## src/rtl/boot_sequencer_if.sv

```systemverilog
// Host byte-stream link feeding the boot sequencer's instruction store.
interface boot_sequencer_if;
    logic [7:0] rx_data;
    logic       rx_valid;
    logic       rx_ready;

    modport master (
        output rx_data,
        output rx_valid,
        input  rx_ready
    );

    modport slave (
        input  rx_data,
        input  rx_valid,
        output rx_ready
    );
endinterface

```

## src/rtl/boot_sequencer.sv

```systemverilog
// Instruction store plus run control: load image from host, run core,
// detect jump-to-self halt and enforce a run-cycle watchdog.
module boot_sequencer #(
    parameter int PC_W       = 16,
    parameter int AW         = 8,
    parameter int CNT_W      = 24,
    parameter int MAX_CYCLES = 1000000
) (
    input  logic               clk_i,
    input  logic               rst_ni,
    input  logic               start_i,
    input  logic               abort_i,
    input  logic [AW:0]        len_i,
    boot_sequencer_if.slave    rx,
    output logic               cpu_rst_o,
    input  logic [PC_W-1:0]    cpu_pc_i,
    output logic [15:0]        cpu_instr_o,
    output logic               busy_o,
    output logic               done_o,
    output logic               timeout_o,
    output logic [CNT_W-1:0]   cycles_o
);
    localparam int DEPTH = 2 ** AW;

    localparam logic [2:0] S_IDLE = 3'd0;
    localparam logic [2:0] S_LOAD = 3'd1;
    localparam logic [2:0] S_RUN  = 3'd2;
    localparam logic [2:0] S_HALT = 3'd3;
    localparam logic [2:0] S_TOUT = 3'd4;

    localparam logic [CNT_W-1:0] MAXC  = CNT_W'(MAX_CYCLES);
    localparam logic [CNT_W-1:0] LASTC = CNT_W'(MAX_CYCLES - 1);

    logic [2:0]       state_q, state_d;
    logic [AW-1:0]    wr_addr_q, wr_addr_d;
    logic [AW-1:0]    last_q, last_d;
    logic             phase_q, phase_d;
    logic [7:0]       lo_q, lo_d;
    logic [CNT_W-1:0] cycles_q, cycles_d;
    logic [PC_W-1:0]  prev_pc_q, prev_pc_d;
    logic             prev_valid_q, prev_valid_d;

    logic [15:0] mem [DEPTH];

    logic xfer;
    logic wr_en;
    logic halt_hit;
    logic pc_in_range;

    assign xfer        = rx.rx_valid && (state_q == S_LOAD);
    assign wr_en       = xfer && phase_q && !abort_i;
    assign halt_hit    = prev_valid_q && (cpu_pc_i == prev_pc_q);
    assign pc_in_range = (cpu_pc_i >> AW) == '0;

    always_comb begin
        state_d      = state_q;
        wr_addr_d    = wr_addr_q;
        last_d       = last_q;
        phase_d      = phase_q;
        lo_d         = lo_q;
        cycles_d     = cycles_q;
        prev_pc_d    = prev_pc_q;
        prev_valid_d = prev_valid_q;
        case (state_q)
            S_IDLE, S_HALT, S_TOUT: begin
                if (start_i) begin
                    cycles_d     = '0;
                    prev_valid_d = 1'b0;
                    wr_addr_d    = '0;
                    phase_d      = 1'b0;
                    // len above the depth clamps to the last address
                    last_d  = len_i[AW] ? '1 : len_i[AW-1:0] - AW'(1);
                    state_d = (len_i == '0) ? S_RUN : S_LOAD;
                end
            end
            S_LOAD: begin
                if (abort_i) begin
                    state_d = S_IDLE;
                end else if (xfer) begin
                    phase_d = !phase_q;
                    if (!phase_q) begin
                        lo_d = rx.rx_data;
                    end else begin
                        wr_addr_d = wr_addr_q + AW'(1);
                        if (wr_addr_q == last_q) begin
                            state_d      = S_RUN;
                            prev_valid_d = 1'b0;
                        end
                    end
                end
            end
            S_RUN: begin
                if (abort_i) begin
                    state_d = S_IDLE;
                end else begin
                    if (cycles_q != MAXC) begin
                        cycles_d = cycles_q + CNT_W'(1);
                    end
                    prev_pc_d    = cpu_pc_i;
                    prev_valid_d = 1'b1;
                    if (halt_hit) begin
                        state_d = S_HALT;
                    end else if (cycles_q == LASTC) begin
                        state_d = S_TOUT;
                    end
                end
            end
            default: state_d = S_IDLE;
        endcase
    end

    always_ff @(posedge clk_i or negedge rst_ni) begin
        if (!rst_ni) begin
            state_q      <= S_IDLE;
            wr_addr_q    <= '0;
            last_q       <= '0;
            phase_q      <= 1'b0;
            lo_q         <= '0;
            cycles_q     <= '0;
            prev_pc_q    <= '0;
            prev_valid_q <= 1'b0;
        end else begin
            state_q      <= state_d;
            wr_addr_q    <= wr_addr_d;
            last_q       <= last_d;
            phase_q      <= phase_d;
            lo_q         <= lo_d;
            cycles_q     <= cycles_d;
            prev_pc_q    <= prev_pc_d;
            prev_valid_q <= prev_valid_d;
        end
    end

    always_ff @(posedge clk_i) begin
        if (wr_en) begin
            mem[wr_addr_q] <= {rx.rx_data, lo_q};
        end
    end

    assign rx.rx_ready = (state_q == S_LOAD);
    assign cpu_rst_o   = (state_q == S_RUN);
    assign busy_o      = (state_q == S_LOAD) || (state_q == S_RUN);
    assign done_o      = (state_q == S_HALT);
    assign timeout_o   = (state_q == S_TOUT);
    assign cycles_o    = cycles_q;
    assign cpu_instr_o = (cpu_rst_o && pc_in_range) ?
                         mem[cpu_pc_i[AW-1:0]] : 16'h0000;
endmodule

```

## src/flat_wrapper.sv

```systemverilog
// flat-port wrapper written by rule: the top's interface ports become plain ports
module boot_sequencer_flat 
#(
    parameter int PC_W       = 16,
    parameter int AW         = 8,
    parameter int CNT_W      = 24,
    parameter int MAX_CYCLES = 1000000
)
  (clk_i, rst_ni, start_i, abort_i, len_i, cpu_rst_o, cpu_pc_i, cpu_instr_o, busy_o, done_o, timeout_o, cycles_o, rx_rx_data, rx_rx_valid, rx_rx_ready);
  boot_sequencer_if rx_i ();
  input  logic clk_i;
  input  logic rst_ni;
  input  logic start_i;
  input  logic abort_i;
  input  logic [AW:0] len_i;
  output logic cpu_rst_o;
  input  logic [PC_W-1:0] cpu_pc_i;
  output logic [15:0] cpu_instr_o;
  output logic busy_o;
  output logic done_o;
  output logic timeout_o;
  output logic [CNT_W-1:0] cycles_o;
  input wire logic [$bits(rx_i.rx_data)-1:0] rx_rx_data;
  input wire logic [$bits(rx_i.rx_valid)-1:0] rx_rx_valid;
  output wire logic [$bits(rx_i.rx_ready)-1:0] rx_rx_ready;
  assign rx_i.rx_data = rx_rx_data;
  assign rx_i.rx_valid = rx_rx_valid;
  assign rx_rx_ready = rx_i.rx_ready;
  boot_sequencer #(.PC_W(PC_W), .AW(AW), .CNT_W(CNT_W), .MAX_CYCLES(MAX_CYCLES)) u_core (.clk_i(clk_i), .rst_ni(rst_ni), .start_i(start_i), .abort_i(abort_i), .len_i(len_i), .rx(rx_i), .cpu_rst_o(cpu_rst_o), .cpu_pc_i(cpu_pc_i), .cpu_instr_o(cpu_instr_o), .busy_o(busy_o), .done_o(done_o), .timeout_o(timeout_o), .cycles_o(cycles_o));
endmodule
```

## config.mk

```make
export PLATFORM = ihp-sg13g2
export DESIGN_NAME = boot_sequencer_flat
export DESIGN_NICKNAME = d
export VERILOG_FILES = /design/src/rtl/boot_sequencer_if.sv /design/src/rtl/boot_sequencer.sv /design/src/flat_wrapper.sv
export SDC_FILE = /design/constraint.sdc
export NUM_CORES = 2
export LEC_CHECK = 0
export ABC_AREA = 0
export BUFFER_PORTS_ARGS = -buffer_cell sg13g2_buf_2
export CAP_MARGIN = 25
export CELL_PAD_IN_SITES_DETAIL_PLACEMENT = 1
export CELL_PAD_IN_SITES_GLOBAL_PLACEMENT = 2
export CORE_ASPECT_RATIO = 0.5
export CORE_MARGIN = 17
export CORE_UTILIZATION = 40
export CTS_BUF_LIST = sg13g2_buf_16
export DETAILED_ROUTE_END_ITERATION = 7
export GPL_ROUTABILITY_DRIVEN = 0
export PLACE_DENSITY = 0.69
export SLEW_MARGIN = 0
export SYNTH_ARGS = -nofsm -noshare
export SYNTH_HDL_FRONTEND = slang
export SYNTH_SLANG_ARGS = --single-unit
```

## constraint.sdc

```tcl
create_clock -name clk_i -period 2.4 [get_ports clk_i]
set_clock_uncertainty 0.2 [all_clocks]
set_input_delay 0.24 -clock clk_i [delete_from_list [all_inputs] [get_ports clk_i]]
set_output_delay 0.24 -clock clk_i [all_outputs]
set_load 0.02 [all_outputs]
```

* After elaboration in Yosys (flattened, before gate mapping)
Memory sizes are Yosys's and may differ from the RTL's. Index checks and enable logic that the tools add are counted. Widths: inputs -> output; s select.
Cells by class: div/mod/pow operators 0, shift operators 0, reductions and logical operators 23, mux-type cells 33, equality and inequality tests 19, $add $sub $neg 3, $mul 0, bitwise gates (word level) 2, magnitude comparators 0
Operator list (count):
- $mux 24 | 3
- $pmux 24 s2 | 1
- $mux 8 | 5
- $add 24x1->24 const B | 1
- $eq 24x20->1 const B | 1
- $mux 3 | 8
- $ne 24x20->1 const B | 1
- $eq 16x16->1 | 1
- $logic_not 16->1 | 1
- $mux 16 | 1
- $pmux 8 s2 | 1
- $reduce_and 4->1 | 3
- $mux 1 | 10
- $reduce_and 5->1 | 2
- $logic_not 9->1 | 1
- $ne 3x2->1 const B | 3
- $pmux 3 s3 | 1
- $add 8x1->8 const B | 1
- $eq 8x8->1 | 1
- $ne 2x2->1 const B | 4
- $sub 8x1->8 const B | 1
- $reduce_and 7->1 | 1
- $eq 3x2->1 const B | 2
- $ne 2x1->1 const B | 3
- other kinds (15) | 23
Storage, ports and cells: bits in registers 69, output and inout bits 45, word-level logic and storage cells 89, latch bits 0, bits in writable memories 4096, memories 1, bits in read-only memories 0, input port bits 38
Memories:
- u_core.mem | depth 256, width 16, read ports 1, clocked after Yosys merged registers in 0, write ports 1, RTL line boot_sequencer.sv:43 | logic [15:0] mem [DEPTH];

* Longest topological paths before layout
depth in word-level cells 6, depth in mapped cells 14

* Least setup slack after synthesis
OpenSTA, ideal clock, no wires.
path kind in2out, from in cpu_pc_i[2], to out cpu_instr_o[14], data required time 1.960 ns, arrival time 1.625 ns, cell stages on the path 9, slack 0.335 ns, cells stage by stage buf_8 buf_4 buf_8 buf_4 buf_4 mux4_1 mux4_1 a21oi_1 nor4_1
Between the ends: cells in the longest elaborated chain, start to end 2
RTL lines:
- start, declared | RTL line flat_wrapper.sv:17 | input logic [PC_W-1:0] cpu_pc_i;
- $mem_v2 256x16
- $mux 16 | RTL line boot_sequencer.sv:146 | assign cpu_instr_o = (cpu_rst_o && pc_in_range) ?
- end, declared | RTL line flat_wrapper.sv:18 | output logic [15:0] cpu_instr_o;
Every way passes these cells.

* Final worst setup path
from in cpu_pc_i[2], to out cpu_instr_o[7]
The elaborated chain is that of the path after synthesis.

==> summary.md <==
| Metric | Value |
|---|---|
| Placed inst area | `411000 sq um` |
| Yosys warns | `1` |
| Fin area | `450000 sq um` |
| Hold slack | `0.114 ns` |
| Clk sinks | `4165` |
| Distinct cells, synth | `40` |
| DRC errors left | `0` |
| Register area | `204000 sq um` |
| Footprint of the multi-input gates | `135000 sq um` |
| Die H | `708 um` |
| Row count | `177` |
| Worst vdd ir | `0.0190 V` |
| Fin crit share | `146%` |
| Status | `complete, but fails checks` |
| I/O Buffers | `82` |
| Filler cell count in the final layout | `51900` |
| Crit Path Class | `primary input to primary output` |
| Crit-path slowest cell | `a221oi_1` |
| Failing checks | `fanout limit, setup timing` |
| Initial DRC count | `5604` |
| Htree depth | `7` |
| Power Density | `402 nW/um^2` |
| Total Nets Final | `19200` |
| Post-synth top area share | `56.2%` |
| Routed len/inst | `49.5 um` |
| Post-detailed-route count of antenna-violating nets | `0` |
| Setup TNS | `-18.41 ns` |
| Clk slew on worst S/H paths | `0.03 ns` |
| Sw power | `0.0335 W` |
| Worst-Skew Late Latency | `0.57 ns` |
| GRT busiest layer | `Metal2` |
| Worst stage delay on the critical path | `0.67 ns` |
| Slew margin rel. | `66.4%` |
| Pre-CTS setup slack | `-1.65 ns` |
| Commonest non-fill, non-tap cell in the layout | `mux2_1` |
| Initial Util | `40.3%` |
| Max-fanout violation count | `13` |
| Crit-path max FO | `8` |
| CP delay by family, top | `buffers and inverters` |
| CTS tree | `done` |
| LEAKAGE | `30300 nW` |
| Fmax | `286 MHz` |
| Total GRT Usage | `12.1%` |
| Mapped Cells | `12700` |
| RSZ-0062 raised after global routing | `yes` |
| DR vias/cell | `6.16` |
| Total Wirelength | `957 mm` |
| # setup viols final | `208` |
| Sequential area share after synthesis | `56.2%` |
| HP Class | `register to register` |
| Gate power share | `8.3%` |
| Grt Metal4 use | `0.0655%` |
| Internal power | `0.147 W` |
| Router iterations before antenna repair | `6` |
| GRT Metal2 Usage | `26.4%` |
| Setup ws final | `-1.09 ns` |
| Layout cell share with drive strength beyond 1 | `15.4%` |
| Non-filler instance count after layout | `19300` |
| Placed Cells | `18400` |
| Area Overhead vs Synth | `23.9%` |
| Main synth FF type | `dfrbpq_1` |
| Max Root-Sink Buffers | `4` |
| Max-slew violations | `0` |
| DP HPWL | `739 mm` |
| First-pass GRT wire length | `1310 mm` |
| Part of the power in registers | `52.7%` |
| Routed via count | `119000` |
| Worst Path Buf+Inv | `13` |
| CP endpoint kind | `primary output` |
| Avg Cell Area, Syn | `28.7 sq um` |
| Yosys reg bits | `4165` |
| Slew @ Worst Pin | `0.841 ns` |
| DIE AREA | `977000 sq um` |
| Initial antenna violation count | `37` |
| Largest net degree at the start of global routing | `17` |
| # IOs | `83` |
| Clock share of power | `39.0%` |
| Core ar. | `901000 sq um` |
| GR Util Metal3 | `22.3%` |
| Yosys top cell by area | `dfrbpq_1` |
| Post-synthesis cell area | `363000 sq um` |
| Startpoint Class | `primary input` |
| Hold Violations, Final | `0` |
| Max Cap Viol | `0` |
| CTS Buf Count | `658` |
| Switch share | `18.6%` |
| Worst EP required | `1.96 ns` |
| Worst EP arrival | `3.05 ns` |
| Minimum clock period | `3.49 ns` |
| CP Cell Sequence | `buf_8 -> buf_16 -> buf_16 -> buf_16 -> buf_16 -> inv_4 -> buf_8 -> buf_8 -> buf_2 -> nand2_1 -> nand3_1 -> o21ai_1 -> buf_2 -> a221oi_1 -> buf_8 -> o21ai_1 -> a21oi_2 -> buf_8 -> buf_2` |
| N_taps | `0` |
| Dominant cells by area after synthesis | `dfrbpq_1 (56%), mux2_1 (22%), mux4_1 (11%)` |
| Commonest cells after routing, fill and taps aside | `mux2_1 (4359), dfrbpq_1 (4134), tiehi (4096), buf_1 (1242), mux4_1 (1082)` |
| DIE WIDTH | `1.38 mm` |
| Vias in the first global route | `134000` |
| Most used cell, CP | `buf_8` |
| CTS root buf | `buf_16` |
| Total gr overflow | `0` |
-- per-stage QoR --
stage               util (%)  power, W
floorplan                  -     0.103
global placement        45.6     0.110
detailed placement      45.6     0.111
CTS                     49.8     0.181
global route            49.9     0.185
finish                  49.9     0.181
-- cells in the mapped netlist, drive strengths merged (19+ instances only) --
library cell / number
a21oi: 109
nor3: 40
nand3: 51
dfrbpq: 4165
or2: 19
a221oi: 108
a22oi: 89
nand2b: 98
nand2: 308
mux4: 1082
inv: 49
buf: 1528
nor2b: 33
nand4: 40
mux2: 4361
o21ai: 161
nor2: 264
xor2: 27
and2: 52
-- logic make-up after synthesis --
| kind of cell | after synthesis | share of synthesized area, % |
|---|---|---|
| multiplexers | 5443 | 33.2 |
| AND/OR/NAND/NOR | 953 | 2.27 |
| buffers and inverters | 1577 | 6.76 |
| AO/OA/AOI/OAI | 483 | 1.43 |
| other | 1 | 0.00200 |
| XOR/XNOR | 43 | 0.172 |
| flip-flops | 4165 | 56.2 |
-- sequential cells by signal, indices dropped and copies added (netlist names) --
name,cells
u_core.cycles_o,24
u_core.last_q,8
u_core.lo_q,8
u_core.mem,4096
u_core.phase_q,1
u_core.prev_pc_q,16
u_core.prev_valid_q,1
u_core.state_q,3
u_core.wr_addr_q,8
-- final timing paths --
check,cells past startpoint,start,to,slack (ns)
setup / recovery,19,cpu_pc_i[2],cpu_instr_o[7],-1.09
hold reg to reg,1,u_core.mem[107][5]$_DFFE_PP_,u_core.mem[107][5]$_DFFE_PP_,0.11
setup reg to reg,13,u_core.state_q[2]$_DFFE_PN0P_,u_core.mem[162][1]$_DFFE_PP_,0.15
min in group asynchronous,3,rst_ni,u_core.cycles_o[14]$_DFFE_PN0P_,0.54
hold / removal,1,u_core.mem[107][5]$_DFFE_PP_,u_core.mem[107][5]$_DFFE_PP_,0.11
max in group asynchronous,5,rst_ni,u_core.lo_q[1]$_DFFE_PN0P_,0.79
-- area by class of cell --
cell class                      count  share of cell area (%)
Antenna cell                       18                  0.0218
Clock buffer                      777                    7.84
Clock inverter                      1                 0.00242
Inverter                           49                  0.0654
Multi-Input combinational cell   6922                    30.0
Sequential cell                  4165                    45.4
Tie cell                         4096                    6.61
Timing Repair Buffer             3302                    10.1
-- per-layer routing --
layer / wire [um] / vias to the layer above / part of all wire, %
Metal1: - / 60100 / -
Metal2: 467000 / 57600 / 49
Metal3: 476000 / 1318 / 50
Metal4: 13400 / 15 / 1.4
Metal5: 122 / - / 0.013
-- what timing repair did --
item / 4_1_cts / 5_1_grt
hold buffers: 73 / 0
pin swaps: 49 / 41
endpoints found under the hold margin: 586 / 0
setup buffers: 42 / 34
gates resized for setup: 123 / 156
cloned: 0 / 0
setup endpoints to repair: 4108 / 945
-- worst reg2reg max path, stage by stage, from the launching register on --
cell	delay, ns
dfrbpq_2	0.21
inv_8	0.04
buf_8	0.08
nand3b_1	0.08
buf_4	0.11
or2_2	0.19
nor3_2	0.16
buf_8	0.13
nand2_2	0.14
buf_8	0.13
buf_4	0.10
nor2_2	0.08
buf_1	0.25
mux2_1	0.23
-- power groups by stage --
stage	Clock (W)	Sequential, W	Combinational, W
floorplan	0	0.0957	0.00741
global placement	0	0.0959	0.0146
detailed placement	0	0.0959	0.0148
CTS	0.0706	0.0952	0.0150
global route	0.0733	0.0952	0.0163
finish	0.0705	0.0952	0.0150
Power figures use the tool's default switching activity.
